==> src/rtl/fetch_unit.sv <==
// -----------------------------------------------------------------------------
// fetch_unit
//
// Instruction fetch stage for the single-cycle datapath. It owns the fetch PC
// and issues one word read at a time to instruction memory. Returned words are
// stored with their PCs in a small prefetch queue, and the queue head is
// presented to the datapath. A redirect from the datapath flushes the queue and
// restarts fetch at the new target.
//
// Parameters:
//   DEPTH     prefetch queue entries (power of two, >= 2)
//   RESET_PC  fetch address loaded on reset (word aligned)
//
// Ports:
//   clk          clock; all state updates on the rising edge
//   rst          asynchronous active-low reset
//   imem_req     read request, held with imem_addr until imem_ack
//   imem_addr    word address of the outstanding request
//   imem_ack     memory returns imem_rdata this cycle
//   imem_rdata   returned instruction word
//   redirect     one-cycle branch/jump pulse from the datapath
//   redirect_pc  new fetch target, sampled when redirect = 1
//   inst_valid   queue head holds a valid instruction
//   inst         queue head instruction word
//   inst_pc      PC of the queue head instruction
//   inst_ready   datapath consumes the head this cycle
//   misalign     sticky misaligned-redirect flag
//
// Build option:
//   FETCH_ALIGN_CHECK_EN  when defined, a redirect to a non-word-aligned target
//                         sets misalign and halts fetch until reset. When not
//                         defined, the low two target bits are cleared and
//                         misalign is tied to 0.
// -----------------------------------------------------------------------------
module fetch_unit #(
  parameter int          DEPTH    = 2,
  parameter logic [31:0] RESET_PC = 32'h0000_0000
) (
  input  logic        clk,
  input  logic        rst,
  output logic        imem_req,
  output logic [31:0] imem_addr,
  input  logic        imem_ack,
  input  logic [31:0] imem_rdata,
  input  logic        redirect,
  input  logic [31:0] redirect_pc,
  output logic        inst_valid,
  output logic [31:0] inst,
  output logic [31:0] inst_pc,
  input  logic        inst_ready,
  output logic        misalign
);

  localparam int            AW   = $clog2(DEPTH);
  localparam logic [AW:0]   FULL = (AW+1)'(DEPTH);

  typedef enum logic [1:0] {
    IDLE,     // no request outstanding
    WAIT,     // request outstanding, data will be queued
    DISCARD   // request outstanding, data will be dropped
  } state_t;

  state_t        state, state_d;
  logic [31:0]   fetch_pc, fetch_pc_d;
  logic [31:0]   addr_d;
  logic [31:0]   target;
  logic [AW:0]   count, count_pp;
  logic [AW-1:0] wr_ptr, rd_ptr;
  logic [31:0]   pc_q   [DEPTH];
  logic [31:0]   data_q [DEPTH];
  logic          push, pop, flush;

`ifdef FETCH_ALIGN_CHECK_EN
  logic misalign_q;

  assign target   = redirect_pc;
  assign misalign = misalign_q;

  always_ff @(posedge clk or negedge rst) begin
    if (!rst)
      misalign_q <= 1'b0;
    else if (redirect && (redirect_pc[1:0] != 2'b00))
      misalign_q <= 1'b1;
  end
`else
  assign target   = redirect_pc & 32'hFFFF_FFFC;
  assign misalign = 1'b0;
`endif

  // A request is outstanding in every state except IDLE.
  assign imem_req   = (state != IDLE);
  assign inst_valid = (count != '0);
  assign inst       = data_q[rd_ptr];
  assign inst_pc    = pc_q[rd_ptr];
  assign pop        = inst_valid & inst_ready;

  // Occupancy after a push in this cycle, accounting for a same-cycle pop.
  assign count_pp = count + {{AW{1'b0}}, 1'b1} - {{AW{1'b0}}, pop};

  always_comb begin
    // NOTE: every signal written here gets a default first, so no path through
    // the case statement can leave one unassigned and infer a latch.
    state_d    = state;
    fetch_pc_d = fetch_pc;
    addr_d     = imem_addr;
    push       = 1'b0;
    flush      = 1'b0;

    if (redirect) begin
      // Redirect overrides push, pop and the normal FSM flow.
      flush      = 1'b1;
      fetch_pc_d = target;
      if (imem_req && !imem_ack)
        state_d = DISCARD;
      else
        state_d = IDLE;
    end else begin
      unique case (state)
        IDLE: begin
          if (count < FULL && !misalign) begin
            state_d = WAIT;
            addr_d  = fetch_pc;
          end
        end
        WAIT: begin
          if (imem_ack) begin
            push       = 1'b1;
            fetch_pc_d = fetch_pc + 32'd4;
            // Chain the next request without a bubble while a slot remains.
            if (count_pp < FULL)
              addr_d = fetch_pc + 32'd4;
            else
              state_d = IDLE;
          end
        end
        DISCARD: begin
          if (imem_ack)
            state_d = IDLE;
        end
        default: state_d = IDLE;
      endcase
    end
  end

  always_ff @(posedge clk or negedge rst) begin
    if (!rst) begin
      state     <= IDLE;
      fetch_pc  <= RESET_PC;
      imem_addr <= RESET_PC;
      count     <= '0;
      wr_ptr    <= '0;
      rd_ptr    <= '0;
      // NOTE: the queue storage is reset too, because the head is visible on
      // inst/inst_pc and must read as zero out of reset; it is only DEPTH words.
      for (int i = 0; i < DEPTH; i++) begin
        pc_q[i]   <= '0;
        data_q[i] <= '0;
      end
    end else begin
      // NOTE: state registers use non-blocking assignments so every flop
      // samples pre-edge values regardless of statement order.
      state     <= state_d;
      fetch_pc  <= fetch_pc_d;
      imem_addr <= addr_d;
      if (flush) begin
        count  <= '0;
        wr_ptr <= '0;
        rd_ptr <= '0;
      end else begin
        if (push) begin
          pc_q[wr_ptr]   <= fetch_pc;
          data_q[wr_ptr] <= imem_rdata;
          wr_ptr         <= wr_ptr + 1'b1;
        end
        if (pop)
          rd_ptr <= rd_ptr + 1'b1;
        count <= count + {{AW{1'b0}}, push} - {{AW{1'b0}}, pop};
      end
    end
  end

endmodule

==> config.mk <==
export PLATFORM = asap7
export DESIGN_NAME = fetch_unit
export DESIGN_NICKNAME = d
export VERILOG_FILES = /design/src/rtl/fetch_unit.sv
export SDC_FILE = /design/constraint.sdc
export NUM_CORES = 1
export LEC_CHECK = 0
export BUFFER_PORTS_ARGS = -buffer_cell BUFx3_ASAP7_75t_R
export CORE_UTILIZATION = 45
export CORNER = WC
export DETAILED_ROUTE_END_ITERATION = 8
export PLACE_DENSITY = 0.77
export SLEW_MARGIN = 40
export SYNTH_ARGS = -nofsm -noshare
export SYNTH_HDL_FRONTEND = slang
export SYNTH_SLANG_ARGS = --single-unit
==> constraint.sdc <==
# times in ps, capacitances in fF
create_clock -name clk -period 750 [get_ports clk]
set_clock_uncertainty 15 [all_clocks]
set_input_delay 75 -clock clk [delete_from_list [all_inputs] [get_ports clk]]
set_output_delay 75 -clock clk [all_outputs]
set_load 0.5 [all_outputs]
After elaboration in Yosys (flattened, before gate mapping)

Cells that the tools add are included.

Divide/modulo/power cells: 0
Reductions and logical operators: 15
Multiply operators: 0
Mux-type cells: 33
Bitwise gates (word level): 5
Equal/unequal tests: 9
$add $sub $neg: 7
Order comparisons: 5
Shifts and indexed selects: 0

Operators by type and width:

| kind                                                     | count |
|---|---|
| two-way mux 32 bit                                       | 13 |
| bitwise mux 64 bit                                       | 2 |
| case mux 32 bit (2 select lines)                         | 1 |
| adder 32 x 3 -> 32 bit, second input constant            | 1 |
| demux 32 bit (select 1 bit)                              | 1 |
| two-way mux 2 bit                                        | 7 |
| nonzero test 2 bit                                       | 7 |
| != test 3 bit, second input constant                     | 4 |
| two-way mux 1 bit                                        | 8 |
| != test 2 bit, second input constant                     | 3 |
| case mux 2 bit (3 select lines)                          | 1 |
| AND reduction 5 bit                                      | 1 |
| greater-or-equal comparator 2 bit, second input constant | 2 |
| < comparator 2 bit, second input constant                | 2 |
| inverter 1 -> 2 bit                                      | 2 |
| AND reduction 2 bit                                      | 2 |
| AND reduction 4 bit                                      | 1 |
| subtractor 2 x 1 -> 2 bit                                | 2 |
| adder 1 bit, second input constant                       | 2 |
| adder 2 x 1 -> 2 bit                                     | 1 |
| adder 2 x 1 -> 2 bit, second input constant              | 1 |
| equality test 2 x 1 -> 1 bit, second input constant      | 1 |
| equality test 2 bit, second input constant               | 1 |
| logical AND 1 bit                                        | 2 |
| other kinds (5)                                          | 6 |

RAM bits: 0
Latch bits: 0
Memories kept: 0
Memory bits (read-only): 0
Bits of input ports: 69
Bits in registers: 198

Longest topological paths before layout

Gate-level depths: netlist (run 1).

Word-level depth: 8
Depth in mapped cells: 8

Least setup slack after synthesis (run 1)

Ideal clock, no wire load.

Path kind: reg2reg
Start point: reg fetch_pc[5]
End point: reg imem_addr[26]
Setup slack: 205.0 ps
Period minus slack after synthesis: 545.0 ps
Required time: 700.3 ps
Setup time: 34.7 ps
Path buffers: 3
Stages on the path, launching flop included: 9
Arrival time: 495.3 ps
Cell sequence: DFFASRHQNx1 > BUFx6f > OR5x1 > BUFx3 > OR4x1 > BUFx3 > OR4x1 > XOR2x2 > AO21x1

Longest elaborated chain between the ends: 4

RTL lines:

| element                          | line | source |
|---|---|---|
| from (decl)                      | 64   | `logic [31:0] fetch_pc, fetch_pc_d;` |
| from (signal assigned)           | 163  | `fetch_pc <= fetch_pc_d;` |
| adder 32 x 3 -> 32 bit           | 131  | `addr_d = fetch_pc + 32'd4;` |
| two-way mux 32 bit               | 130  | `if (count_pp < FULL)` |
| two-way mux 32 bit               | 126  | `if (imem_ack) begin` |
| case mux 32 bit (2 select lines) | 118  | `unique case (state)` |
| to (signal assigned)             | 164  | `imem_addr <= addr_d;` |
| to (decl)                        | 42   | `output logic [31:0] imem_addr,` |

Every way passes these cells. The select of a mux whose other input is x is not followed.
A chain may end at the register's enable or synchronous reset.

Final worst setup path (run 1)

Start point: reg fetch_pc[6]
End point: reg imem_addr[26]

Same word-level chain as after synthesis.

==> results_dict.tcl, run 1 <==
set metrics [dict create \
    status "completed" \
    synth_ff_type "DFFASRHQNx1" \
    num_antenna_cells 0 \
    arrival_ps 706 \
    fin_crit_ps 625 \
    maxCapViolations 0 \
    drc_errors 0 \
    track_usage_pct 10.0 \
    clk_pin_slew_ps 27 \
    min_path_cells 4 \
    period_share_pct 83.4 \
    core_um2 328 \
    finalSetupViolCount 0 \
    cts_setup_buffers 0 \
    critPathBufInv 1 \
    synth_top_area_share_pct 48.4 \
    worstSetupPathType "register to register" \
    die_w_um 20.2 \
    max_stage_delay_ps 121 \
    cpMaxStageDelayCell "DFFASRHQNx1" \
    clock_path_buffers 2 \
    post_drt_wl_per_cell_um 2.04 \
    m2Wirelength_um 1130 \
    rows 67 \
    tns_ps 0 \
    leakage_uw 1.79 \
    critical_path.endpoint_type "register" \
    hold_class "input port to register" \
    wl_um 3360 \
    m3_length_um 1720 \
    dr.pass1.iters 4 \
    worstPathCellList "OR5x1 > OR4x1 > BUFx2 > OR4x1 > XOR2x2 > AO21x1" \
    drt_iter0_drc 229 \
    vias 11287 \
    overflow 0 \
    ys_seq_elements 190 \
    critPathLaunchType "register" \
    cts_buffers 17 \
    max_slew_margin_pct 44.3 \
    crit_top_cell "OR4x1" \
    die_h_um 20.2 \
    clock-sinks 190 \
    vdd_ir_drop_max_uv 1790 \
    hold_buffers 112 \
    cp_max_fo 11 \
    grt_pass1_vias 10236 \
    synth_commonest_cells "DFFASRHQNx1 (190), OA21x2 (117), AO21x1 (114), NAND2x1 (105), INVx1 (103)" \
    hold_end "data_q[1]$_DFFE_PN0P_" \
    timing.rr.start "fetch_pc[6]$_DFFE_PN0P_" \
    grt_max_degree 71 \
    synth_area_per_cell_um2 0.142 \
    insertion_delay_ps 130 \
    fin_nets 1571 \
    area_growth_syn_to_layout_pct 25.9 \
    synth_most_common_cell "DFFASRHQNx1" \
    reg2regPathDepth 6 \
    synthArstFlopShare_pct 100 \
    worstMarginPinSlew_ps 178 \
    timing.rr.end "imem_addr[26]$_DFFE_PN0P_" \
    reg2reg_slack_ps 125 \
    wl_m4_um 436 \
    initial_utilization_pct 45.4 \
    pin_count 168 \
    place.port_buffers 160 \
    slew_viol_final 0 \
    ys_warn_count 1 \
    netlist_area_um2 149 \
    hold_viol 0 \
    tritoncts "done" \
    critPathRequiredTime_ps 831 \
    hp-start "imem_rdata[1]" \
    ant_nets 0 \
    routed_via_density 6.85 \
    ys_seq_area_share_pct 48.4 \
    ctsHtreeMaxLevel 4 \
    rsz0062_at_grt "false" \
    hold_slack_ps 6.76 \
    power_density_mw_per_mm2 4200 \
    path_depth 6 \
    synth_cells 1048 \
    drive_above_1_share_pct 37.8 \
    synth.top_cells.by_area "DFFASRHQNx1 (48%), OA21x2 (8.0%), AO21x1 (6.7%)" \
    path_delay_family "simple AND/OR/NAND/NOR gates" \
    ctsRootBufferMaster "BUFx4" \
    fmax_ghz 1.60 \
    die_area_um2 408 \
    grt_pass1_wl_um 5280 \
    ys_types 33 \
    routabilityCongestion 0.562 \
    yosysTopAreaCell "DFFASRHQNx1" \
    dp.final_hpwl_um 2320 \
]
-- worst max path at each step --
stage                                      endpoint  slack, ps                    start
final                     imem_addr[26]$_DFFE_PN0P_        125  fetch_pc[6]$_DFFE_PN0P_
after global routing      imem_addr[26]$_DFFE_PN0P_        113  fetch_pc[6]$_DFFE_PN0P_
after CTS                 imem_addr[26]$_DFFE_PN0P_        132  fetch_pc[6]$_DFFE_PN0P_
after detailed placement  imem_addr[26]$_DFFE_PN0P_        135  fetch_pc[6]$_DFFE_PN0P_
after global placement    imem_addr[15]$_DFFE_PN0P_        140  fetch_pc[6]$_DFFE_PN0P_
after floorplan           imem_addr[26]$_DFFE_PN0P_        205  fetch_pc[5]$_DFFE_PN0P_
-- layout by cell type (no fill, tap or decap), types with 3 or more instances in the layout --
cell         netlist  layout
BUFx3              7     163
INVx4              0       3
TIELOx1            1       5
NOR2x1            39      39
OR4x1             23      23
DFFASRHQNx1      190     190
AND3x1            65      65
INVx5              0       4
BUFx6f             1       9
OR2x2              6       6
OR5x1              5       5
AOI22x1            3       3
BUFx2             83     156
TIEHIx1            1     190
BUFx10             0      18
AND4x1             3       3
INVx1            103     102
NAND2x1          105     105
OR3x1             37      37
OAI21x1           19      19
OA21x2           117     117
OA211x2            3       3
AOI21x1           27      27
AO21x1           114     114
XNOR2x2            8       8
XOR2x2            26      26
AND2x2            45      45
BUFx5              0       4
AO221x1            3       3
AO22x1             3       3
-- cell families (layout without fill, tap and decap cells) --
kind of cell	count (synthesis)	after routing	share of synthesized area (%)
AND/OR/NAND/NOR	330	330	19.8
AO/OA/AOI/OAI	297	297	20.4
buffers and inverters	194	467	7.60
flip-flops	190	190	48.4
XOR/XNOR	35	35	3.78
other	2	195	0.0587
-- power breakdown --
| group | total, µW | switching (µW) | internal [µW] |
|---|---|---|---|
| Clock | 179 | 88.8 | 90.5 |
| Sequential | 325 | 38.3 | 286 |
| Combinational | 283 | 115 | 167 |
-- metrics by stage --
step / power [µW] / cells / utilization, % / worst slack [ps] / area [µm²]
after global routing: 816 / 1648 / 57.1 / 113 / 188
after CTS: 788 / 1624 / 56.4 / 132 / 185
after floorplan: 511 / 1241 / - / 205 / 157
after detailed placement: 603 / 1481 / 52.4 / 135 / 172
after global placement: 598 / 1479 / 52.3 / 140 / 172
final: 787 / 1648 / 57.1 / 125 / 188
-- routing by layer --
layer,up-vias,part of all wire (%),GRT usage (%)
M3,846,51,20.9
M6,0,0,0
M7,-,0,0
M2,6175,33,22.8
M1,4164,-,-
M4,102,13,3.25
M5,0,2.3,2.04
-- cell type report --
cell class / instances / area [µm²]
tie cells: 195 / 8.53
well taps: 134 / 3.91
flip-flops and latches: 190 / 72.0
clock buffers: 21 / 3.92
repair buffers: 333 / 27.9
inverters: 103 / 4.52
clock inverters: 10 / 1.18
fillers: 1535 / 141
multi-input cells: 662 / 65.5
-- flip-flops by register name, summed over array words and instances, names as in the netlist --
name and flops:
data_q 64, pc_q 60, fetch_pc 30, imem_addr 30
count 2, state 2, rd_ptr 1, wr_ptr 1
-- worst reg2reg max path: stages, from the launching register on --
cell and delay, ps:
DFFASRHQNx1 121, OR5x1 118, OR4x1 116, BUFx2 74
OR4x1 69, XOR2x2 55, AO21x1 27
No activity file was read; power rests on OpenSTA's default activity.
==> run 2: changes to the inputs <==
==> constraint.sdc (replaced) <==
# times in ps, capacitances in fF
create_clock -name clk -period 626 [get_ports clk]
set_clock_uncertainty 15 [all_clocks]
set_input_delay 62.6 -clock clk [delete_from_list [all_inputs] [get_ports clk]]
set_output_delay 62.6 -clock clk [all_outputs]
set_load 0.5 [all_outputs]
==> run 2 against run 1 <==
Net effect: register-to-register slack got worse by 77 ps; critical endpoint is now data_q[40]$_DFFE_PN0P_; die area stayed put; critical path depth rose by 1; sequential cell count did not move; total power is 22% higher; largest power group unchanged; worst setup slack lost 77 ps; combinational power increased by 26%; sequential share of layout area is 0.88 points lower; cell count up 3.4%; worst hold slack worse by 1.9 ps; global-route usage grew 0.22 points; non-clock buffer count grew 55.
==> results_dict.tcl, run 2 (synthesis results as in run 1) <==
set metrics [dict create \
    critPathLaunchType "register" \
    critPathBufInv 3 \
    final_common_cell "BUFx2" \
    timing.rr.end "data_q[40]$_DFFE_PN0P_" \
    rows 67 \
    ctsHtreeMaxLevel 4 \
    cpMaxStageDelayCell "AND4x1" \
    path_delay_family "simple AND/OR/NAND/NOR gates" \
    track_usage_pct 10.3 \
    cp_max_fo 17 \
    worstPathCellList "INVx1 > AND4x1 > AND2x2 > BUFx3 > NOR2x1 > AO21x1 > BUFx2" \
    grt_max_degree 67 \
    vdd_ir_drop_max_uv 1760 \
    max_stage_delay_ps 114 \
    core_um2 328 \
    wl_um 3450 \
    drive_above_1_share_pct 40.1 \
    drt_iter0_drc 321 \
    top_register "data_q" \
    fin_nets 1626 \
    layout_common_cells "BUFx2 (202), DFFASRHQNx1 (190), TIEHIx1 (190), BUFx3 (173), OA21x2 (117)" \
    clock-sinks 190 \
    hold_class "input port to register" \
    worst_slack_ps 47.6 \
    dp.final_hpwl_um 2360 \
    stdcell_count 1704 \
    cts_buffers 17 \
    routabilityCongestion 0.568 \
    pre_cts_slack_ps 87.7 \
    ctsRootBufferMaster "BUFx4" \
    overflow 0 \
    insertion_delay_ps 131 \
    area_growth_syn_to_layout_pct 28.9 \
    die_area_um2 408 \
    hold_viol 0 \
    final_core_util_pct 58.5 \
    dr.pass1.iters 4 \
    arrival_ps 682 \
    cts_setup_buffers 0 \
    die_h_um 20.2 \
    m2Wirelength_um 1150 \
    ant_nets 0 \
    hp-start "imem_ack" \
    timing.rr.start "state[0]$_DFFE_PN0P_" \
    wl_m4_um 422 \
    routed_via_density 6.78 \
    maxCapViolations 0 \
    largest_register_ffs 64 \
    num_antenna_cells 0 \
    slew_viol_final 0 \
    min_path_cells 5 \
    m3_length_um 1800 \
    tritoncts "done" \
    critical_path.endpoint_type "register" \
    fin_crit_ps 578 \
    pin_count 168 \
    fmax_ghz 1.73 \
    vias 11550 \
    drc_errors 0 \
    power_density_mw_per_mm2 4990 \
    grt_pass1_vias 10646 \
    path_depth 7 \
    num-fill-cells 1569 \
    worstSetupPathType "register to register" \
    reg.largest.list "data_q: 64 flops, pc_q: 60 flops" \
    dp_cells 1497 \
    finalSetupViolCount 0 \
    clk_pin_slew_ps 29 \
    clock_path_buffers 2 \
    status "completed" \
    max_slew_margin_pct 41.4 \
    reg2regPathDepth 7 \
    die_w_um 20.2 \
    grt_pass1_wl_um 5430 \
    tns_ps 0 \
    critPathRequiredTime_ps 729 \
    worstMarginPinSlew_ps 187 \
    initial_utilization_pct 45.4 \
    period_share_pct 92.4 \
    post_drt_wl_per_cell_um 2.02 \
    reg2reg_slack_ps 48 \
    leakage_uw 1.86 \
    place.port_buffers 160 \
    rsz0062_at_grt "false" \
    hold_end "state[0]$_DFFE_PN0P_" \
]
## run 2: cell count changes in the layout (fill, tap and decap cells not counted), moves of 2 or more
cell	previous run	this run
BUFx5	4	2
BUFx3	163	173
BUFx10	18	16
INVx8	0	2
BUFx2	156	202
## run 2: per-stage QoR
stage                     instance area, µm²  hold WS, ps  power, µW
after floorplan                          157         19.4        612
after global placement                   173         70.1        719
after detailed placement                 173         70.6        725
after CTS                                190       0.0285        959
after global routing                     192        0.313        991
final                                    192         4.86        958
## run 2: how the worst max path moves through the flow
stage	startpoint	slack, ps	end
finish	state[0]$_DFFE_PN0P_	48	data_q[40]$_DFFE_PN0P_
global route	state[0]$_DFFE_PN0P_	32	data_q[40]$_DFFE_PN0P_
CTS	state[0]$_DFFE_PN0P_	66	data_q[39]$_DFFE_PN0P_
detailed placement	fetch_pc[6]$_DFFE_PN0P_	88	imem_addr[26]$_DFFE_PN0P_
global placement	fetch_pc[6]$_DFFE_PN0P_	95	imem_addr[26]$_DFFE_PN0P_
floorplan	fetch_pc[5]$_DFFE_PN0P_	81	imem_addr[26]$_DFFE_PN0P_
## run 2: cell type report
cell class	count	area [µm²]	area share (%)
flip-flops and latches	190	72.0	37.5
multi-input cells	662	65.5	34.1
repair buffers	388	32.3	16.8
tie cells	195	8.53	4.44
inverters	103	4.52	2.36
well taps	134	3.91	2.04
clock buffers	20	3.69	1.92
clock inverters	12	1.49	0.775
## run 2: report_power, final
group	switching, µW	internal, µW
clock	110	105
combinational	145	211
sequential	43.1	343
total	298	658
## run 2: layer usage
layer / part of all wire [%] / vias to the layer above / track usage, %
M1: - / 4275 / -
M2: 33 / 6342 / 23.0
M3: 52 / 838 / 22.1
M4: 12 / 95 / 2.89
M5: 2.3 / 0 / 1.88
M6: 0 / 0 / 0
M7: 0 / - / 0
## run 2: tightest hold or removal path, cell delays in order
cell     delay [ps]
BUFx2            19
BUFx3            27
OA21x2           30
OAI21x1          13
AND3x1           23
## run 2: timing repair
item | 4_1_cts | 5_1_grt
hold buffers | 158 | 11
hold endpoints to repair | 160 | 12
endpoints found under the setup margin | 0 | 0
==> run 3: changes to the inputs <==
--- a/config.mk
+++ b/config.mk
@@ -9,7 +9,8 @@
 export CORE_UTILIZATION = 45
 export CORNER = WC
 export DETAILED_ROUTE_END_ITERATION = 8
-export PLACE_DENSITY = 0.77
+export PLACE_DENSITY = 0.67
+export REMOVE_ABC_BUFFERS = 1
 export SLEW_MARGIN = 40
 export SYNTH_ARGS = -nofsm -noshare
 export SYNTH_HDL_FRONTEND = slang
==> run 3 against run 2 <==
Net effect: routed wire length fell by 2.9%; clock power fell by 3%; sequential power barely moved; core utilization barely moved; die area did not move; register-to-register slack improved by 28 ps; largest power group unchanged.
==> results_dict.tcl, run 3 (synthesis results as in run 1) <==
set metrics [dict create \
    final_common_cell "BUFx2" \
    period_share_pct 88.0 \
    routabilityCongestion 0.540 \
    routed_via_density 6.72 \
    clk_pin_slew_ps 25 \
    slew_viol_final 0 \
    worstMarginPinSlew_ps 181 \
    critical_path.endpoint_type "register" \
    power_density_mw_per_mm2 4960 \
    stdcell_count 1702 \
    rsz0062_at_grt "false" \
    internal_power_uw 662 \
    dp_cells 1494 \
    ant_nets 0 \
    min_path_cells 5 \
    place.port_buffers 160 \
    post_drt_wl_per_cell_um 1.97 \
    area_growth_syn_to_layout_pct 28.8 \
    overflow 0 \
    critPathRequiredTime_ps 726 \
    dp.final_hpwl_um 2240 \
    arrival_ps 651 \
    worstSetupPathType "register to register" \
    fin_nets 1626 \
    reg.largest.list "data_q: 64 flops, pc_q: 60 flops" \
    switchingPower_uw 288 \
    wl_m4_um 375 \
    grt_pass1_wl_um 5240 \
    die_h_um 20.2 \
    fmax_ghz 1.82 \
    top_register "data_q" \
    max_slew_margin_pct 43.5 \
    initial_utilization_pct 45.4 \
    clock-sinks 190 \
    dr.pass1.iters 3 \
    clock_path_buffers 2 \
    drive_above_1_share_pct 40.1 \
    hold_viol 0 \
    insertion_delay_ps 128 \
    worstPathCellList "OR4x1 > OR4x1 > BUFx5 > OR3x1 > OR4x1 > OA221x2" \
    die_area_um2 408 \
    top_layer_used "M5" \
    hold_class "input port to register" \
    rows 67 \
    cp_max_fo 32 \
    largest_register_ffs 64 \
    fin_crit_ps 551 \
    ctsHtreeMaxLevel 4 \
    pwr-share-clk_pct 21.8 \
    core_um2 328 \
    pin_count 168 \
    p_seq_share_pct 40.6 \
    critPathLaunchType "register" \
    wl_um 3350 \
    grt_pass1_vias 10414 \
    crit_top_cell "OR4x1" \
    maxCapViolations 0 \
    swShare_pct 30.2 \
    worst_slack_ps 75.4 \
    drc_errors 0 \
    combinationalPowerShare_pct 37.6 \
    die_w_um 20.2 \
    vdd_ir_drop_max_uv 2500 \
    num_antenna_cells 0 \
    layout_common_cells "BUFx2 (206), DFFASRHQNx1 (190), TIEHIx1 (190), BUFx3 (165), OA21x2 (117)" \
    cts_buffers 17 \
    status "completed" \
    track_usage_pct 9.95 \
    max_stage_delay_ps 119 \
    pre_cts_slack_ps 86.3 \
    cpMaxStageDelayCell "DFFASRHQNx1" \
    grt_max_degree 84 \
    vias 11438 \
    cts_setup_buffers 0 \
    tritoncts "done" \
    ctsRootBufferMaster "BUFx4" \
    m2Wirelength_um 1280 \
    leakage_uw 1.86 \
    m3_length_um 1620 \
    reg2reg_slack_ps 75 \
    finalSetupViolCount 0 \
    drt_iter0_drc 233 \
    reg2regPathDepth 6 \
]
run 3: cell count changes in the layout (fill, tap and decap cells not counted), moves of 3 or more:
cell,previous run,this run
INVx3,1,5
BUFx3,173,165
INVx4,4,1
BUFx2,202,206
run 3: layout make-up:
cell class	count	area (µm²)
Clock buffer	21	3.89
Fill cell	1786	136
Sequential cell	190	72.0
Timing Repair Buffer	388	32.7
Multi-Input combinational cell	662	65.5
Tie cell	195	8.53
Clock inverter	9	0.758
Tap cell	134	3.91
Inverter	103	4.53
run 3: critical path: cells and delay by family (launching register included):
family          cells  cell delay (ps)
simple gates        4              293
flops               1              119
buf+inv             1               63
compound gates      1               42
run 3: worst paths after layout:
check                                             to                       from
min in group asynchronous       pc_q[47]$_DFFE_PN0P_                        rst
max in group asynchronous  imem_addr[25]$_DFFE_PN0P_                        rst
hold reg to reg            imem_addr[14]$_DFFE_PN0P_  imem_addr[14]$_DFFE_PN0P_
hold / removal                  state[0]$_DFFE_PN0P_                   redirect
setup reg to reg            fetch_pc[30]$_DFFE_PN0P_   fetch_pc[12]$_DFFE_PN0P_
setup / recovery            fetch_pc[30]$_DFFE_PN0P_   fetch_pc[12]$_DFFE_PN0P_
run 3: per-layer routing:
metal	global-route usage (%)	vias up
M6	0	0
M5	1.86	0
M3	19.9	675
M4	3.10	81
M1	-	4274
M2	23.9	6408
M7	0	-
run 3: power groups by stage:
stage | Sequential [µW] | Combinational [µW] | Clock, µW
4_1_cts | 386 | 357 | 210
3_5_place_dp | 392 | 333 | 0
6_report | 386 | 358 | 208
5_1_grt | 390 | 378 | 219
3_3_place_gp | 391 | 327 | 0
2_1_floorplan | 399 | 214 | 0
run 3: stage by stage:
stage / util, % / power [µW] / area, µm² / setup TNS, ps / hold slack (ps)
after floorplan: - / 612 / 151 / -46638 / 19.4
after global placement: 52.5 / 718 / 172 / 0 / 68.0
after detailed placement: 52.9 / 725 / 174 / 0 / 68.4
after CTS: 58.0 / 954 / 190 / 0 / 0.00551
after global routing: 58.5 / 987 / 192 / 0 / 1.31
final: 58.5 / 952 / 192 / 0 / 8.65
run 3: what timing repair did:
| action | CTS | global route |
|---|---|---|
| hold buffers | 165 | 11 |
| endpoints found under the setup margin | 0 | 0 |
| endpoints found under the hold margin | 180 | 37 |
